## config.mk

```make
export PLATFORM = asap7
export DESIGN_NAME = tx_link_ctrl
export DESIGN_NICKNAME = d
export VERILOG_FILES = /design/src/rtl/tx_link_ctrl.sv
export SDC_FILE = /design/constraint.sdc
export NUM_CORES = 1
export LEC_CHECK = 0
export ABC_AREA = 1
export BUFFER_PORTS_ARGS = -buffer_cell BUFx3_ASAP7_75t_R
export CORE_MARGIN = 1.2
export CORE_UTILIZATION = 55
export CORNER = BC
export DETAILED_ROUTE_END_ITERATION = 7
export HOLD_SLACK_MARGIN = 15.0
export PLACE_DENSITY = 0.77
export REMOVE_ABC_BUFFERS = 1
export SYNTH_ARGS = -nofsm -noshare
export SYNTH_HDL_FRONTEND = slang
export SYNTH_SLANG_ARGS = --single-unit
```

## constraint.sdc

```tcl
# times in ps, capacitances in fF
create_clock -name clk -period 1005 [get_ports clk]
set_input_delay 100.5 -clock clk [delete_from_list [all_inputs] [get_ports clk]]
set_output_delay 100.5 -clock clk [all_outputs]
set_load 0.5 [all_outputs]
```

## src/rtl/tx_link_ctrl.sv

```systemverilog
// ============================================================================
// tx_link_ctrl -- JESD204B transmit link-layer controller
//
// Sits directly upstream of the ILA generator. It keeps the local frame/LMFC
// position and watches the receiver's SYNC~ to sequence the lane through
// CGS (K28.5) -> ILA -> user DATA. It issues the ILA start pulse, records the
// frame phase at which SYNC~ was released, and classifies SYNC~ low periods
// seen after link-up as either error reports (short) or resync requests (long).
//
// Optional build feature: define TX_LMFC_SYSREF_EN to add an i_sysref input
// whose rising edge realigns the LMFC counters to zero.
//
// Ports:
//   clk                      in   1  character clock
//   rst_n                    in   1  asynchronous, active-low reset
//   i_link_en                in   1  link enable; low forces DISABLED
//   i_sync_n                 in   1  SYNC~ (already synchronised), active low
//   i_F                      in   8  octets per frame, encoded F-1
//   i_K                      in   5  frames per multiframe, encoded K-1
//   i_seq_end                in   1  ILA generator end pulse
//   i_sysref                 in   1  SYSREF (only with TX_LMFC_SYSREF_EN)
//   o_seq_start              out  1  one-cycle ILA start pulse
//   o_no_frame_de_assertion  out  5  frame position captured when SYNC~ rose
//   o_sel                    out  2  lane source: 0 K28.5, 1 ILA, 2 data
//   o_octet_pos              out  8  octet position in frame
//   o_frame_pos              out  5  frame position in multiframe
//   o_lmfc_edge              out  1  high on octet 0 of frame 0
//   o_sync_err               out  1  one-cycle pulse: short SYNC~ low
//   o_resync                 out  1  one-cycle pulse: resync accepted
//   o_ila_abort              out  1  one-cycle pulse: ILA abandoned by resync
// ============================================================================
module tx_link_ctrl (
    input  logic       clk,
    input  logic       rst_n,
    input  logic       i_link_en,
    input  logic       i_sync_n,
    input  logic [7:0] i_F,
    input  logic [4:0] i_K,
    input  logic       i_seq_end,
`ifdef TX_LMFC_SYSREF_EN
    input  logic       i_sysref,
`endif
    output logic       o_seq_start,
    output logic [4:0] o_no_frame_de_assertion,
    output logic [1:0] o_sel,
    output logic [7:0] o_octet_pos,
    output logic [4:0] o_frame_pos,
    output logic       o_lmfc_edge,
    output logic       o_sync_err,
    output logic       o_resync,
    output logic       o_ila_abort
);

    typedef enum logic [2:0] {
        ST_DISABLED  = 3'd0,
        ST_CGS       = 3'd1,
        ST_WAIT_LMFC = 3'd2,
        ST_ILA       = 3'd3,
        ST_DATA      = 3'd4
    } state_t;

    localparam logic [1:0] SEL_K28 = 2'd0;
    localparam logic [1:0] SEL_ILA = 2'd1;
    localparam logic [1:0] SEL_DAT = 2'd2;

    localparam logic [10:0] LOWCNT_MAX = 11'h7FF;

    state_t      state_q, state_d;

    logic [7:0]  octet_q, octet_d;
    logic [4:0]  frame_q, frame_d;
    logic [10:0] lowcnt_q, lowcnt_d;
    logic [4:0]  nfda_q, nfda_d;
    logic        seq_start_q, seq_start_d;
    logic        sync_err_q, sync_err_d;
    logic        resync_q, resync_d;
    logic        ila_abort_q, ila_abort_d;
    logic [1:0]  sel_c;

    logic        octet_wrap;
    logic        frame_wrap;
    logic        lmfc_wrap;
    logic        boundary;
    logic [10:0] f_plus1;
    logic [10:0] th;
    logic        low_hit;
    logic        short_low_end;
    logic        sysref_rise;
    logic        realign;

    // ------------------------------------------------------------------
    // LMFC position. Wrap uses >= so that shrinking i_F / i_K while
    // running wraps on the next increment instead of counting through
    // the whole 8/5-bit range.
    // ------------------------------------------------------------------
    assign octet_wrap = (octet_q >= i_F);
    assign frame_wrap = (frame_q >= i_K);
    assign lmfc_wrap  = octet_wrap && frame_wrap;

    // Last octet of the last frame: the next cycle is the LMFC edge.
    assign boundary   = (octet_q == i_F) && (frame_q == i_K);

`ifdef TX_LMFC_SYSREF_EN
    logic sysref_q, sysref_d;

    assign sysref_d    = i_sysref;
    assign sysref_rise = i_sysref && !sysref_q;
    // A SYSREF edge landing exactly where the counters would wrap anyway
    // leaves the phase untouched, so it must not disturb the link.
    assign realign     = sysref_rise && !lmfc_wrap;

    always_ff @(posedge clk or negedge rst_n) begin
        if (!rst_n) begin
            sysref_q <= 1'b0;
        end else begin
            sysref_q <= sysref_d;
        end
    end
`else
    assign sysref_rise = 1'b0;
    assign realign     = 1'b0;
`endif

    always_comb begin
        octet_d = octet_q + 8'd1;
        frame_d = frame_q;
        if (octet_wrap) begin
            octet_d = '0;
            frame_d = frame_wrap ? 5'd0 : (frame_q + 5'd1);
        end
        if (sysref_rise) begin
            octet_d = '0;
            frame_d = '0;
        end
    end

    assign o_lmfc_edge = (octet_q == 8'd0) && (frame_q == 5'd0);

    // ------------------------------------------------------------------
    // SYNC~ low-time measurement.
    // th = 5*F + 9 with F = i_F+1; at most 5*256+9 = 1289, so 11 bits hold
    // both the threshold and the saturating counter without overflow.
    // ------------------------------------------------------------------
    assign f_plus1 = {3'b000, i_F} + 11'd1;
    assign th      = (f_plus1 << 2) + f_plus1 + 11'd9;

    always_comb begin
        if (i_sync_n) begin
            lowcnt_d = '0;
        end else if (lowcnt_q == LOWCNT_MAX) begin
            lowcnt_d = lowcnt_q;
        end else begin
            lowcnt_d = lowcnt_q + 11'd1;
        end
    end

    // low_hit looks at the count including the current low cycle, so the
    // resync is taken on the very cycle the low period reaches th.
    assign low_hit       = !i_sync_n && (lowcnt_d >= th);
    // A low period that ends before reaching th is an error report.
    assign short_low_end = i_sync_n && (lowcnt_q != 11'd0) && (lowcnt_q < th);

    // ------------------------------------------------------------------
    // FSM: state register
    // ------------------------------------------------------------------
    always_ff @(posedge clk or negedge rst_n) begin
        if (!rst_n) begin
            state_q <= ST_DISABLED;
        end else begin
            state_q <= state_d;
        end
    end

    // ------------------------------------------------------------------
    // FSM: next-state logic
    // ------------------------------------------------------------------
    always_comb begin
        state_d = state_q;
        if (!i_link_en) begin
            state_d = ST_DISABLED;
        end else begin
            case (state_q)
                ST_DISABLED: begin
                    state_d = ST_CGS;
                end
                ST_CGS: begin
                    if (i_sync_n) begin
                        state_d = ST_WAIT_LMFC;
                    end
                end
                ST_WAIT_LMFC: begin
                    // SYNC~ re-asserted before ILA: back to CGS silently.
                    if (!i_sync_n) begin
                        state_d = ST_CGS;
                    end else if (boundary && !realign) begin
                        state_d = ST_ILA;
                    end
                end
                ST_ILA: begin
                    // Resync has priority over a coincident ILA end.
                    if (low_hit || realign) begin
                        state_d = ST_CGS;
                    end else if (i_seq_end) begin
                        state_d = ST_DATA;
                    end
                end
                ST_DATA: begin
                    if (low_hit || realign) begin
                        state_d = ST_CGS;
                    end
                end
                default: begin
                    state_d = ST_DISABLED;
                end
            endcase
        end
    end

    // ------------------------------------------------------------------
    // FSM: output logic. Lane select is decoded straight from the state
    // register; pulses and the captured phase are computed here and
    // registered below.
    // ------------------------------------------------------------------
    always_comb begin
        sel_c       = SEL_K28;
        nfda_d      = nfda_q;
        seq_start_d = 1'b0;
        sync_err_d  = 1'b0;
        resync_d    = 1'b0;
        ila_abort_d = 1'b0;

        case (state_q)
            ST_ILA:  sel_c = SEL_ILA;
            ST_DATA: sel_c = SEL_DAT;
            default: sel_c = SEL_K28;
        endcase

        if (i_link_en) begin
            case (state_q)
                ST_CGS: begin
                    if (i_sync_n) begin
                        nfda_d = frame_q;
                    end
                end
                ST_WAIT_LMFC: begin
                    // Registered, so the pulse lines up with the LMFC edge
                    // that starts the ILA.
                    if (i_sync_n && boundary && !realign) begin
                        seq_start_d = 1'b1;
                    end
                end
                ST_ILA: begin
                    if (low_hit || realign) begin
                        resync_d    = 1'b1;
                        ila_abort_d = 1'b1;
                    end
                end
                ST_DATA: begin
                    if (low_hit || realign) begin
                        resync_d = 1'b1;
                    end else if (short_low_end) begin
                        sync_err_d = 1'b1;
                    end
                end
                default: begin
                end
            endcase
        end
    end

    assign o_sel = sel_c;

    // ------------------------------------------------------------------
    // Registers: counters, capture, pulses
    // ------------------------------------------------------------------
    always_ff @(posedge clk or negedge rst_n) begin
        if (!rst_n) begin
            octet_q     <= '0;
            frame_q     <= '0;
            lowcnt_q    <= '0;
            nfda_q      <= '0;
            seq_start_q <= 1'b0;
            sync_err_q  <= 1'b0;
            resync_q    <= 1'b0;
            ila_abort_q <= 1'b0;
        end else begin
            octet_q     <= octet_d;
            frame_q     <= frame_d;
            lowcnt_q    <= lowcnt_d;
            nfda_q      <= nfda_d;
            seq_start_q <= seq_start_d;
            sync_err_q  <= sync_err_d;
            resync_q    <= resync_d;
            ila_abort_q <= ila_abort_d;
        end
    end

    assign o_octet_pos             = octet_q;
    assign o_frame_pos             = frame_q;
    assign o_no_frame_de_assertion = nfda_q;
    assign o_seq_start             = seq_start_q;
    assign o_sync_err              = sync_err_q;
    assign o_resync                = resync_q;
    assign o_ila_abort             = ila_abort_q;

endmodule

```

==> impl_table.tex, run 1 <==
\begin{tabular}{lr}
\hline
Metric & Value \\
\hline
\multicolumn{2}{l}{\textbf{GRT}} \\
\quad Pin count of the biggest net entering global routing & 37 \\
\quad Aggregate global-route resource usage & 8.251\% \\
\quad Number of global-route vias before repair & 3995 \\
\quad Overflow left after global routing & 0 \\
\quad First-pass GRT wire length & 1.735 mm \\
\multicolumn{2}{l}{\textbf{Drt}} \\
\quad Via count of the routed design & 4147 \\
\quad Total wirelength of the detailed-routed design & 1.009 mm \\
\quad Average routed wire per standard cell & 1.586 um \\
\quad DRC errors left & 0 \\
\quad DRC violation total after the first TritonRoute iteration & 51 \\
\quad Antenna violation net count after detailed routing & 0 \\
\quad M4 wire length & 94 um \\
\quad Per-cell via count in the routed design & 6.520 \\
\quad Routed length on M3 & 521 um \\
\quad M2 routed wirelength after detailed routing & 369 um \\
\quad DRT Pass-1 Iters & 4 \\
\multicolumn{2}{l}{\textbf{Floorplanning}} \\
\quad Die outline height & 12.51 um \\
\quad Boundary Pins & 43 \\
\quad Die footprint & 156.6 um2 \\
\quad Standard cell core area & 97.63 um2 \\
\quad Number of cell rows & 36 \\
\quad Starting density of the core & 57.63\% \\
\quad Die extent in x & 12.51 um \\
\multicolumn{2}{l}{\textbf{Setup path}} \\
\quad Launch instance of the worst register-to-register path & lowcnt\_q[5] \\
\quad CP max FO & 8 \\
\quad Number of cells on the worst reg-to-reg path & 18 \\
\quad CP endpoint & state\_q[2] \\
\quad Buffers and inverters on the worst path & 4 \\
\quad Classification of the worst setup path & input pin to flop \\
\quad Maximum cell stage delay along the critical path & 42 ps \\
\quad Worst path top cell family by delay & simple AND/OR/NAND/NOR gates \\
\quad Most common cell on crit path & OAI21x1\_ASAP7\_75t\_R \\
\quad Startpoint type of the worst setup path & input pin \\
\quad Critical register-to-register path endpoint & state\_q[0] \\
\quad Launch point of the worst path & i\_F[0] \\
\quad Data required time of the worst path & 1031 ps \\
\quad FF-to-FF setup slack & 647 ps \\
\quad Worst path depth & 19 \\
\quad Type of element capturing the critical path & flop \\
\quad Crit path cell chain & BUFx3, NAND2x2, NOR2x2, INVx1, AND3x1, INVx2, AOI21x1, NOR2x1, XOR2x2, INVx1, NAND2x1, OAI21x1, OAI21x1, NOR2x1, OAI21x1, AOI21x1, NAND3x1, NAND2x2, OAI21x1 \\
\quad Slowest stage cell on the critical path & AND3x1\_ASAP7\_75t\_R \\
\quad Arrival time reported for the critical path endpoint & 451 ps \\
\multicolumn{2}{l}{\textbf{Yosys}} \\
\quad Synthesized cell area & 56.26 um2 \\
\quad Syn avg cell area & 0.1141 um2 \\
\quad Library cells used by synthesis & 34 \\
\quad Top cells by area, synth & DFFASRHQNx1\_ASAP7\_75t\_R 24\%, NOR2x1\_ASAP7\_75t\_R 9.0\%, AOI21x1\_ASAP7\_75t\_R 8.1\%, INVx1\_ASAP7\_75t\_R 7.5\%, OAI21x1\_ASAP7\_75t\_R 7.5\% \\
\quad Cell type contributing the most total cell area after synthesis & DFFASRHQNx1\_ASAP7\_75t\_R \\
\quad Post-synthesis sequential area ratio & 24.25\% \\
\quad Gate count after technology mapping & 493 \\
\quad Share of flip-flops with an asynchronous set or reset & 100.0\% \\
\quad Count of yosys warnings during synthesis & 1 \\
\quad Most frequently used flop master after synthesis & DFFASRHQNx1\_ASAP7\_75t\_R \\
\quad Area fraction of the dominant cell type after synthesis & 24.25\% \\
\quad Total of flip-flops plus latches after synthesis & 36 \\
\multicolumn{2}{l}{\textbf{Final layout}} \\
\quad Number of inserted diodes & 0 \\
\quad Commonest non-fill, non-tap cell in the layout & INVx1\_ASAP7\_75t\_R \\
\quad Fraction of final layout cells sized beyond drive strength 1 & 22.70\% \\
\quad Commonest cells after routing, fill and taps aside & 97 x INVx1\_ASAP7\_75t\_R, 58 x NOR2x1\_ASAP7\_75t\_R, 44 x NAND2x1\_ASAP7\_75t\_R \\
\quad Non-Filler Cell Area, Final & 63.15 um2 \\
\quad Fillcell total & 556 \\
\quad Synthesis-to-layout area growth & 12.23\% \\
\quad Final \#Nets & 582 \\
\multicolumn{2}{l}{\textbf{Placement}} \\
\quad Post-Place Setup Slack & 541.7 ps \\
\quad Placement Cell Area & 62.45 um2 \\
\quad Routability congestion estimate & 0.5523 \\
\quad Input/output buffers & 42 \\
\quad Final HPWL DP & 862.9 um \\
\multicolumn{2}{l}{\textbf{Min path}} \\
\quad Class of the worst hold path & flop to flop \\
\quad Hold-critical path depth & 2 \\
\multicolumn{2}{l}{\textbf{Timing}} \\
\quad Worst path setup slack after routing & 580.4 ps \\
\quad Slew at the pin with the worst max-slew slack & 92.19 ps \\
\quad Worst slew margin & 71.19\% \\
\quad Setup repair after global routing missed its margin & false \\
\quad Endpoints failing setup & 0 \\
\quad Post-route clock period utilization & 42.24\% \\
\quad Final Skew & 3.977 ps \\
\quad Post-route setup TNS & 0 ps \\
\quad Post-layout min period & 424.6 ps \\
\quad Max Clk Rate & 2355 MHz \\
\quad Hold violation total from the final report & 0 \\
\quad Fin. max-slew vios & 0 \\
\multicolumn{2}{l}{\textbf{Clock network}} \\
\quad Clock sink count & 36 \\
\quad Root Buffer Master & BUFx2\_ASAP7\_75t\_R \\
\quad Htree depth & 2 \\
\quad Clock tree from TritonCTS & done \\
\quad Number of buffers inserted by hold repair at cts & 0 \\
\quad Clock Latency Late Sink & 39 ps \\
\quad Setup repair bufs after CTS & 0 \\
\quad CTS buffer count & 5 \\
\quad Post-cts gate resize count & 0 \\
\quad Reg clk slew, reported paths & 25 ps \\
\quad Number of buffers on the longest clock path & 2 \\
\multicolumn{2}{l}{\textbf{Pwr}} \\
\quad Worst voltage drop across the vdd grid & 0.001806 V \\
\quad Total power divided by cell area & 4051 nW/um2 \\
\quad Reported leakage power & 0.03491 uW \\
\quad Total Power Consumption & 255.8 uW \\
\multicolumn{2}{l}{\textbf{Job}} \\
\quad MaxCap Viol Count & 0 \\
\multicolumn{2}{l}{\textbf{Run status}} \\
\quad Outcome & completed \\
\hline
\end{tabular}
tightest hold or removal path, cell delays in order (launching register included):
cell                     delay (ps)
DFFASRHQNx1_ASAP7_75t_R          48
NAND2x1_ASAP7_75t_R               7
AND3x1_ASAP7_75t_R               12
where the power goes:
part           leakage, uW  internal (uW)  switching (uW)  total [uW]
Combinational       0.0306           69.3            77.7         147
Sequential         0.00384           60.3            16.4        76.7
Clock             0.000478           13.1            19.0        32.1
Total               0.0349            143             113         256
stage by stage:
step / util (%) / instances / hold WS [ps]
detailed placement: 63.96 / 628 / 51.61
CTS: 64.68 / 636 / 52.32
finish: 64.68 / 636 / 52.53
global placement: 63.96 / 628 / 51.16
global route: 64.68 / 636 / 54.72
floorplan: - / 514 / 49.61
kinds of logic after synthesis:
family / count (synthesis) / synth area share (%)
AOI/OAI and AO/OA: 121 / 24.38
xor gates and xnor gates: 14 / 4.017
adders and majority gates: 8 / 1.995
buffers and inverters: 116 / 10.05
DFF: 36 / 24.25
other: 1 / 0.07774
and+or+nand+nor: 197 / 35.22
state kept, by name, summed over array words and instances, names as in the netlist:
name                     count
lowcnt_q                    11
o_octet_pos                  8
o_frame_pos                  5
o_no_frame_de_assertion      5
state_q                      3
o_ila_abort                  1
o_resync                     1
o_seq_start                  1
o_sync_err                   1
per-layer routing:
metal / track usage, % / part of all wire, % / vias up
M1: - / - / 1678
M7: 0 / 0 / -
M6: 0 / 0 / 0
M2: 18.63 / 37 / 2254
M5: 1.337 / 2.4 / 0
M3: 17.48 / 52 / 188
M4: 2.490 / 9.3 / 27
synth_stat cells (all sizes together), types with 7 or more instances:
library cell,n
NAND2,54
NAND3,15
INV,102
AOI21,39
OA21,12
BUF,14
XOR2,13
OAI21,36
AO21,22
AND3,22
DFFASRHQN,36
NOR2,61
AND2,26
MAJ,7
how the worst min path moves through the flow:
stage	start	end
finish	o_octet_pos[2]	o_octet_pos[2]
global route	o_octet_pos[2]	o_octet_pos[2]
CTS	o_octet_pos[2]	o_octet_pos[2]
detailed placement	o_octet_pos[2]	o_octet_pos[2]
global placement	o_octet_pos[2]	o_octet_pos[2]
floorplan	o_octet_pos[2]	o_octet_pos[2]
layout make-up:
| type | instances | area, um2 | share of cell area (%) |
|---|---|---|---|
| Clock buffer | 7 | 0.6124 | 0.9698 |
| Clock inverter | 1 | 0.08748 | 0.1385 |
| Multi-Input combinational cell | 340 | 36.92 | 58.46 |
| Inverter | 102 | 4.534 | 7.181 |
| Sequential cell | 36 | 13.65 | 21.61 |
| Timing Repair Buffer | 42 | 3.674 | 5.819 |
| Tap cell | 72 | 2.100 | 3.325 |
| Tie cell | 36 | 1.575 | 2.494 |
(Power assumes the default switching activity.)
==> inputs of run 2 (changes only) <==
ABC_AREA = 0   (was 1)
clock period = 400 ps   (was 1005 ps; I/O delays follow)
==> run 2 against run 1 <==
Utilization shrank 0.42 points. Combinational power grew 130%. Register-to-register slack lost 600 ps. Wire length shrank 5.6%. Clock power grew to 3.2 times the previous value. Clock skew shrank 0.24 ps. Cell area shrank 7.0%. Synthesized cell count shrank 14%.
==> impl_table.tex, run 2 <==
\begin{tabular}{lr}
\hline
Metric & Value \\
\hline
\multicolumn{2}{l}{\textbf{GRT}} \\
\quad Aggregate global-route resource usage & 7.948\% (was 8.251\%) \\
\quad Pin count of the biggest net entering global routing & 37 (unchanged) \\
\quad First-pass GRT wire length & 1.623 mm (was 1.735 mm) \\
\quad Number of global-route vias before repair & 3660 (was 3995) \\
\quad Overflow left after global routing & 0 (unchanged) \\
\multicolumn{2}{l}{\textbf{Final layout}} \\
\quad Number of inserted diodes & 0 (unchanged) \\
\quad Synthesis-to-layout area growth & 12.08\% (was 12.23\%) \\
\quad Finished Layout Cells & 558 (was 636) \\
\quad Number of flip-flops in the largest register & 11 (unchanged) \\
\quad Non-Filler Cell Area, Final & 58.70 um2 (was 63.15 um2) \\
\quad Commonest non-fill, non-tap cell in the layout & INVx1\_ASAP7\_75t\_R (unchanged) \\
\quad Biggest register & lowcnt\_q (unchanged) \\
\quad Util after Layout & 64.26\% (was 64.68\%) \\
\quad Final \#Nets & 506 (was 582) \\
\quad Commonest cells after routing, fill and taps aside & 58 x INVx1\_ASAP7\_75t\_R, 46 x BUFx3\_ASAP7\_75t\_R, 36 x DFFASRHQNx1\_ASAP7\_75t\_R, 36 x TIEHIx1\_ASAP7\_75t\_R, 27 x AND3x1\_ASAP7\_75t\_R (was 97 x INVx1\_ASAP7\_75t\_R, 58 x NOR2x1\_ASAP7\_75t\_R, 44 x NAND2x1\_ASAP7\_75t\_R) \\
\quad Fraction of final layout cells sized beyond drive strength 1 & 39.55\% (was 22.70\%) \\
\quad Fillcell total & 520 (was 556) \\
\multicolumn{2}{l}{\textbf{Clock network}} \\
\quad Post-cts gate resize count & 0 (unchanged) \\
\quad Htree depth & 2 (unchanged) \\
\quad Number of buffers on the longest clock path & 2 (unchanged) \\
\quad Clock tree from TritonCTS & done (unchanged) \\
\quad Clock sink count & 36 (unchanged) \\
\quad Root Buffer Master & BUFx2\_ASAP7\_75t\_R (unchanged) \\
\quad Reg clk slew, reported paths & 27 ps (was 25 ps) \\
\quad CTS buffer count & 5 (unchanged) \\
\quad Clock Latency Late Sink & 40 ps (was 39 ps) \\
\multicolumn{2}{l}{\textbf{Yosys}} \\
\quad Most instantiated library cell after synthesis & INVx1\_ASAP7\_75t\_R (unchanged) \\
\quad Most frequent cells after synthesis & 58 x INVx1\_ASAP7\_75t\_R, 36 x DFFASRHQNx1\_ASAP7\_75t\_R, 27 x AND3x1\_ASAP7\_75t\_R (was 97 x INVx1\_ASAP7\_75t\_R, 58 x NOR2x1\_ASAP7\_75t\_R, 44 x NAND2x1\_ASAP7\_75t\_R) \\
\quad Synthesized-area fraction occupied by adder cells & 3.898\% (was 1.995\%) \\
\quad Simple-gate share of the synthesized area & 28.98\% (was 35.22\%) \\
\quad Area fraction of the dominant cell type after synthesis & 26.06\% (was 24.25\%) \\
\quad Total of flip-flops plus latches after synthesis & 36 (unchanged) \\
\quad Most frequently used flop master after synthesis & DFFASRHQNx1\_ASAP7\_75t\_R (unchanged) \\
\quad Area fraction in compound gates after synthesis & 22.69\% (was 24.38\%) \\
\quad Cell type contributing the most total cell area after synthesis & DFFASRHQNx1\_ASAP7\_75t\_R (unchanged) \\
\quad Synthesized cell area & 52.37 um2 (was 56.26 um2) \\
\quad Count of yosys warnings during synthesis & 1 (unchanged) \\
\quad Syn avg cell area & 0.1238 um2 (was 0.1141 um2) \\
\quad Top cells by area, synth & DFFASRHQNx1\_ASAP7\_75t\_R 26\%, XNOR2x2\_ASAP7\_75t\_R 6.1\%, OA21x2\_ASAP7\_75t\_R 4.9\%, INVx1\_ASAP7\_75t\_R 4.8\%, AND3x1\_ASAP7\_75t\_R 4.5\% (was DFFASRHQNx1\_ASAP7\_75t\_R 24\%, NOR2x1\_ASAP7\_75t\_R 9.0\%, AOI21x1\_ASAP7\_75t\_R 8.1\%, INVx1\_ASAP7\_75t\_R 7.5\%, OAI21x1\_ASAP7\_75t\_R 7.5\%) \\
\quad Share of flip-flops with an asynchronous set or reset & 100.0\% (unchanged) \\
\quad Post-synthesis sequential area ratio & 26.06\% (was 24.25\%) \\
\quad Library cells used by synthesis & 52 (was 34) \\
\quad Largest family of logic cells by synthesized area & simple AND/OR/NAND/NOR gates (unchanged) \\
\quad XOR/XNOR Fraction of Synth Area & 8.964\% (was 4.017\%) \\
\quad Gate count after technology mapping & 423 (was 493) \\
\multicolumn{2}{l}{\textbf{Drt}} \\
\quad Routed length on M3 & 490 um (was 521 um) \\
\quad M2 routed wirelength after detailed routing & 356 um (was 369 um) \\
\quad Via count of the routed design & 3881 (was 4147) \\
\quad Per-cell via count in the routed design & 6.955 (was 6.520) \\
\quad DRC violation total after the first TritonRoute iteration & 111 (was 51) \\
\quad Antenna violation net count after detailed routing & 0 (unchanged) \\
\quad DRT Pass-1 Iters & 4 (unchanged) \\
\quad M4 wire length & 73 um (was 94 um) \\
\quad Total wirelength of the detailed-routed design & 952 um (was 1.009 mm) \\
\quad Average routed wire per standard cell & 1.706 um (was 1.586 um) \\
\quad DRC errors left & 0 (unchanged) \\
\multicolumn{2}{l}{\textbf{Job}} \\
\quad MaxCap Viol Count & 0 (unchanged) \\
\multicolumn{2}{l}{\textbf{Timing}} \\
\quad Worst slew margin & 72.69\% (was 71.19\%) \\
\quad Post-layout min period & 353.6 ps \\
\quad Fin. max-slew vios & 0 (unchanged) \\
\quad Worst path setup slack after routing & 46.42 ps (was 580.4 ps) \\
\quad Endpoints failing setup & 0 (unchanged) \\
\quad Post-route setup TNS & 0 ps (unchanged) \\
\quad Max Clk Rate & 2828 MHz \\
\quad Slew at the pin with the worst max-slew slack & 87.38 ps (was 92.19 ps) \\
\quad Final Skew & 3.737 ps (was 3.977 ps) \\
\quad Setup repair after global routing missed its margin & false (unchanged) \\
\quad Post-route clock period utilization & 88.40\% \\
\quad Hold violation total from the final report & 0 (unchanged) \\
\multicolumn{2}{l}{\textbf{Floorplanning}} \\
\quad Standard cell core area & 91.34 um2 (was 97.63 um2) \\
\quad Die outline height & 12.16 um (was 12.51 um) \\
\quad Starting density of the core & 57.33\% (was 57.63\%) \\
\quad Die footprint & 147.8 um2 (was 156.6 um2) \\
\quad Boundary Pins & 43 (unchanged) \\
\quad Die extent in x & 12.16 um (was 12.51 um) \\
\quad Number of cell rows & 35 (was 36) \\
\multicolumn{2}{l}{\textbf{Setup path}} \\
\quad Type of element capturing the critical path & flop (unchanged) \\
\quad FF-to-FF setup slack & 46 ps (was 647 ps) \\
\quad Classification of the worst setup path & flop to flop (was input pin to flop) \\
\quad Data required time of the worst path & 438 ps (was 1031 ps) \\
\quad Number of cells on the worst reg-to-reg path & 11 (was 18) \\
\quad Critical register-to-register path endpoint & state\_q[1] (was state\_q[0]) \\
\quad Arrival time reported for the critical path endpoint & 391 ps (was 451 ps) \\
\quad Startpoint type of the worst setup path & flop (was input pin) \\
\quad Launch instance of the worst register-to-register path & lowcnt\_q[9] (was lowcnt\_q[5]) \\
\quad CP max FO & 8 (unchanged) \\
\multicolumn{2}{l}{\textbf{Placement}} \\
\quad Input/output buffers & 42 (unchanged) \\
\quad Final HPWL DP & 750.1 um (was 862.9 um) \\
\quad Placement Cell Area & 57.62 um2 (was 62.45 um2) \\
\quad Placed cell count & 548 (was 628) \\
\quad Post-Place Setup Slack & 20.66 ps (was 541.7 ps) \\
\quad Routability congestion estimate & 0.5514 (was 0.5523) \\
\multicolumn{2}{l}{\textbf{Pwr}} \\
\quad Worst voltage drop across the vdd grid & 0.003867 V (was 0.001806 V) \\
\quad Reported leakage power & 0.03540 uW (was 0.03491 uW) \\
\quad Total power divided by cell area & 10880 nW/um2 (was 4051 nW/um2) \\
\multicolumn{2}{l}{\textbf{Run status}} \\
\quad Outcome & completed (unchanged) \\
\multicolumn{2}{l}{\textbf{Min path}} \\
\quad Class of the worst hold path & input pin to async pin (was flop to flop) \\
\hline
\end{tabular}
==> run 2: changes by cell type after synthesis, moves of 13 or more <==
cell / before / now
NAND3x1_ASAP7_75t_R: 15 / 1
OA21x2_ASAP7_75t_R: 12 / 25
NAND2x1_ASAP7_75t_R: 44 / 26
XNOR2x2_ASAP7_75t_R: 1 / 20
NOR2x1_ASAP7_75t_R: 58 / 13
INVx1_ASAP7_75t_R: 97 / 58
AOI21x1_ASAP7_75t_R: 39 / 4
OAI21x1_ASAP7_75t_R: 36 / 8
OR3x1_ASAP7_75t_R: 0 / 19
OR2x2_ASAP7_75t_R: 2 / 17
==> run 2: final cells by class <==
type	count	area, um2	area share [%]
well taps	70	2.041	3.477
tie cells	36	1.575	2.683
flip-flops and latches	36	13.65	23.25
repair buffers	48	4.170	7.104
multi-input cells	302	33.80	57.58
clock buffers	7	0.8311	1.416
inverters	58	2.537	4.322
clock inverters	1	0.1021	0.1739
==> run 2: worst max-delay path, stage by stage (launching register included) <==
cell and delay, ps:
DFFASRHQNx1_ASAP7_75t_R 64, OR5x1_ASAP7_75t_R 40, OR4x1_ASAP7_75t_R 48, OA211x2_ASAP7_75t_R 40
OR3x1_ASAP7_75t_R 21, AO22x2_ASAP7_75t_R 18, AO21x1_ASAP7_75t_R 15, AO22x1_ASAP7_75t_R 17
AO221x1_ASAP7_75t_R 25, AO211x2_ASAP7_75t_R 22, AND2x4_ASAP7_75t_R 16, AO221x2_ASAP7_75t_R 22
==> run 2: kinds of logic (layout without fill, tap and decap cells) <==
logic type | after synthesis | in the layout
simple gates | 159 | 159
compound gates | 99 | 99
buf+inv | 84 | 114
flops | 36 | 36
xor+xnor | 29 | 29
fa+ha+maj | 15 | 15
other cells | 1 | 36
==> run 2: worst max path at each step <==
stage,startpoint,to,slack [ps],cells past startpoint
after global placement,i_F[1],state_q[1],26,16
after detailed placement,i_F[1],state_q[1],21,16
after CTS,lowcnt_q[9],state_q[1],49,11
after floorplan,i_F[1],state_q[1],55,15
final,lowcnt_q[9],state_q[1],46,11
after global routing,lowcnt_q[9],state_q[1],41,11
==> run 2: timing repair <==
action	in CTS	in global routing
setup buffers	0	0
hold buffers	2	0
hold endpoints to repair	37	0
==> run 2: report_power, final <==
group / switching [uW] / internal (uW)
Combinational: 141 / 192
Sequential: 49.5 / 152
Clock: 51.1 / 53.0
Total: 242 / 397
==> run 2: metrics by stage <==
stage / power, uW / hold slack, ps
after floorplan: 448.1 / 23.10
after global placement: 534.4 / 46.18
after detailed placement: 539.0 / 46.35
after CTS: 641.2 / 18.52
after global routing: 665.3 / 16.27
final: 638.9 / 17.01
==> run 2: layer usage <==
layer	part of all wire, %	global-route usage [%]	vias up
M1	-	-	1540
M2	37	17.98	2115
M3	51	16.68	195
M4	7.7	1.364	31
M5	3.4	2.509	0
M6	0	0	0
M7	0	0	-
==> inputs of run 3 (changes only) <==
ABC_AREA = 1   (was 0)
==> run 3 against run 2 <==
First-iteration DRC count fell by 68%. Clock skew grew 0.13 ps. Wire length is 8.9% higher. Count of clock-buffer cells in the layout did not move. Worst setup slack gained 0.19 ps. Sequential power fell by 4%.
==> impl_table.tex, run 3 (synthesis results as in run 1) <==
\begin{tabular}{lr}
\hline
Metric & Value \\
\hline
\multicolumn{2}{l}{\textbf{Clock network}} \\
\quad Setup repair bufs after CTS & 0 (unchanged) \\
\quad Htree depth & 2 (unchanged) \\
\quad Post-cts gate resize count & 0 (unchanged) \\
\quad Clock tree from TritonCTS & done (unchanged) \\
\quad CTS buffer count & 5 (unchanged) \\
\quad Clock sink count & 36 (unchanged) \\
\quad Reg clk slew, reported paths & 28 ps (was 27 ps) \\
\quad Clock Latency Late Sink & 40 ps (about the same) \\
\quad Root Buffer Master & BUFx2\_ASAP7\_75t\_R (unchanged) \\
\quad Number of buffers on the longest clock path & 2 (unchanged) \\
\multicolumn{2}{l}{\textbf{GRT}} \\
\quad First-pass GRT wire length & 1.763 mm (was 1.623 mm) \\
\quad Number of global-route vias before repair & 3969 (was 3660) \\
\quad Aggregate global-route resource usage & 8.461\% (was 7.948\%) \\
\quad Overflow left after global routing & 0 (unchanged) \\
\quad Pin count of the biggest net entering global routing & 37 (unchanged) \\
\multicolumn{2}{l}{\textbf{Floorplanning}} \\
\quad Die outline height & 12.51 um (was 12.16 um) \\
\quad Die footprint & 156.6 um2 (was 147.8 um2) \\
\quad Starting density of the core & 57.63\% (was 57.33\%) \\
\quad Boundary Pins & 43 (unchanged) \\
\quad Die extent in x & 12.51 um (was 12.16 um) \\
\quad Number of cell rows & 36 (was 35) \\
\quad Standard cell core area & 97.63 um2 (was 91.34 um2) \\
\multicolumn{2}{l}{\textbf{Timing}} \\
\quad Post-route clock period utilization & 88.35\% (was 88.40\%) \\
\quad Worst slew margin & 70.06\% (was 72.69\%) \\
\quad Hold violation total from the final report & 0 (unchanged) \\
\quad Setup repair after global routing missed its margin & false (unchanged) \\
\quad Post-layout min period & 353.4 ps (was 353.6 ps) \\
\quad Worst path setup slack after routing & 46.61 ps (was 46.42 ps) \\
\quad Max Clk Rate & 2830 MHz (was 2828 MHz) \\
\quad Slew at the pin with the worst max-slew slack & 95.82 ps (was 87.38 ps) \\
\quad Final Skew & 3.868 ps (was 3.737 ps) \\
\quad Post-route setup TNS & 0 ps (unchanged) \\
\quad Fin. max-slew vios & 0 (unchanged) \\
\quad Endpoints failing setup & 0 (unchanged) \\
\multicolumn{2}{l}{\textbf{Setup path}} \\
\quad Buffers and inverters on the worst path & 0 (unchanged) \\
\quad Maximum cell stage delay along the critical path & 65 ps (was 64 ps) \\
\quad FF-to-FF setup slack & 47 ps (was 46 ps) \\
\quad Worst path top cell family by delay & simple AND/OR/NAND/NOR gates (was compound AO/OA/AOI/OAI gates) \\
\quad Crit path cell chain & NOR2x1, NAND3x1, NOR2x1, AOI21x1, NAND2x1, NAND2x1, AND2x2, NOR2x1, AOI21x1, NOR3x1, NOR2x1, OAI21x1, AOI21x1, NAND3x1, NAND2x2, NAND2x1, NAND2x1 (was OR5x1, OR4x1, OA211x2, OR3x1, AO22x2, AO21x1, AO22x1, AO221x1, AO211x2, AND2x4, AO221x2) \\
\quad Classification of the worst setup path & flop to flop (unchanged) \\
\quad Launch instance of the worst register-to-register path & lowcnt\_q[5] (was lowcnt\_q[9]) \\
\quad Arrival time reported for the critical path endpoint & 381 ps (was 391 ps) \\
\quad Slowest stage cell on the critical path & DFFASRHQNx1\_ASAP7\_75t\_R (unchanged) \\
\quad CP max FO & 6 (was 8) \\
\quad Type of element capturing the critical path & flop (unchanged) \\
\quad Startpoint type of the worst setup path & flop (unchanged) \\
\quad Data required time of the worst path & 428 ps (was 438 ps) \\
\quad Number of cells on the worst reg-to-reg path & 17 (was 11) \\
\quad Critical register-to-register path endpoint & state\_q[1] (unchanged) \\
\multicolumn{2}{l}{\textbf{Placement}} \\
\quad Routability congestion estimate & 0.5606 (was 0.5514) \\
\quad Input/output buffers & 42 (unchanged) \\
\quad Final HPWL DP & 878.8 um (was 750.1 um) \\
\quad Post-Place Setup Slack & 7.083 ps (was 20.66 ps) \\
\quad Placed cell count & 635 (was 548) \\
\multicolumn{2}{l}{\textbf{Min path}} \\
\quad Class of the worst hold path & input pin to async pin (unchanged) \\
\multicolumn{2}{l}{\textbf{Final layout}} \\
\quad Biggest register & lowcnt\_q (unchanged) \\
\quad Fraction of final layout cells sized beyond drive strength 1 & 23.78\% (was 39.55\%) \\
\quad Finished Layout Cells & 644 (was 558) \\
\quad Final \#Nets & 590 (was 506) \\
\quad Util after Layout & 65.62\% (was 64.26\%) \\
\quad Commonest cells after routing, fill and taps aside & 97 x INVx1\_ASAP7\_75t\_R, 58 x NOR2x1\_ASAP7\_75t\_R, 49 x BUFx3\_ASAP7\_75t\_R (was 58 x INVx1\_ASAP7\_75t\_R, 46 x BUFx3\_ASAP7\_75t\_R, 36 x DFFASRHQNx1\_ASAP7\_75t\_R, 36 x TIEHIx1\_ASAP7\_75t\_R, 27 x AND3x1\_ASAP7\_75t\_R) \\
\quad Commonest non-fill, non-tap cell in the layout & INVx1\_ASAP7\_75t\_R (unchanged) \\
\quad Number of inserted diodes & 0 (unchanged) \\
\quad Synthesis-to-layout area growth & 13.86\% (was 12.08\%) \\
\quad Number of flip-flops in the largest register & 11 (unchanged) \\
\multicolumn{2}{l}{\textbf{Pwr}} \\
\quad Worst voltage drop across the vdd grid & 0.005070 V (was 0.003867 V) \\
\quad Total Power Consumption & 670.5 uW (was 638.9 uW) \\
\quad Reported leakage power & 0.03583 uW (was 0.03540 uW) \\
\quad Total power divided by cell area & 10470 nW/um2 (was 10880 nW/um2) \\
\multicolumn{2}{l}{\textbf{Run status}} \\
\quad Outcome & completed (unchanged) \\
\multicolumn{2}{l}{\textbf{Drt}} \\
\quad DRC violation total after the first TritonRoute iteration & 35 (was 111) \\
\quad Total wirelength of the detailed-routed design & 1.037 mm (was 952 um) \\
\quad DRT Pass-1 Iters & 4 (unchanged) \\
\quad DRC errors left & 0 (unchanged) \\
\quad Average routed wire per standard cell & 1.610 um (was 1.706 um) \\
\quad Via count of the routed design & 4233 (was 3881) \\
\quad Antenna violation net count after detailed routing & 0 (unchanged) \\
\quad Per-cell via count in the routed design & 6.573 (was 6.955) \\
\multicolumn{2}{l}{\textbf{Job}} \\
\quad MaxCap Viol Count & 0 (unchanged) \\
\hline
\end{tabular}
## run 3: changes by cell type in the layout (fill, tap and decap cells not counted), moves of 7 or more
cell / previous run / this run
AOI21x1_ASAP7_75t_R: 4 / 39
OA21x2_ASAP7_75t_R: 25 / 12
INVx1_ASAP7_75t_R: 58 / 97
OAI21x1_ASAP7_75t_R: 8 / 36
XNOR2x2_ASAP7_75t_R: 20 / 1
NOR2x1_ASAP7_75t_R: 13 / 58
NAND2x1_ASAP7_75t_R: 26 / 44
NAND3x1_ASAP7_75t_R: 1 / 15
NAND2x2_ASAP7_75t_R: 0 / 10
AND4x1_ASAP7_75t_R: 9 / 2
MAJx2_ASAP7_75t_R: 14 / 7
OR3x1_ASAP7_75t_R: 19 / 0
OA211x2_ASAP7_75t_R: 8 / 0
OR2x2_ASAP7_75t_R: 17 / 2
## run 3: power by group
part	total [uW]	internal [uW]	leakage, uW	switching (uW)
clock	104	53.0	0.000756	51.4
combinational	373	176	0.0312	197
sequential	193	151	0.00384	41.7
## run 3: repair_timing
item / in CTS / in global routing
hold endpoints to repair: 36 / 0
endpoints found under the setup margin: 0 / 0
hold buffers: 1 / 0
## run 3: worst max path at each step
stage                 from         end  slack (ps)  cells past startpoint
3_5_place_dp        i_F[1]  state_q[0]           7                     20
5_1_grt             i_F[1]  state_q[0]          31                     19
2_1_floorplan       i_F[2]  state_q[2]          41                     18
4_1_cts        lowcnt_q[5]  state_q[1]          49                     17
6_report       lowcnt_q[5]  state_q[1]          47                     17
3_3_place_gp        i_F[1]  state_q[0]          13                     19
## run 3: layer usage
layer / GRT usage (%) / vias up / wire, um
M7: 0 / - / 0
M5: 1.604 / 0 / 28
M2: 19.56 / 2313 / 391
M4: 2.256 / 24 / 93
M3: 17.60 / 201 / 524
M1: - / 1695 / -
M6: 0 / 0 / 0
## run 3: per-stage QoR
| step | instance area, um2 | hold slack [ps] |
|---|---|---|
| finish | 64.06 | 13.22 |
| floorplan | 56.67 | 23.10 |
| CTS | 64.06 | 16.22 |
| global route | 64.06 | 15.16 |
| detailed placement | 63.06 | 51.80 |
| global placement | 63.06 | 51.26 |
## run 3: worst register-to-register path, delay by kind of cell, from the launching register on
family          cells  stage delay (ps)
flops               1               65
simple gates       13              209
compound gates      4               68
## run 3: final cells by class
cell class	instances	area, um2
tie cells	36	1.575
inverters	102	4.534
repair buffers	50	4.359
clock inverters	1	0.1021
flip-flops and latches	36	13.65
clock buffers	7	0.8311
fillers	574	33.56
well taps	72	2.100
multi-input cells	340	36.92
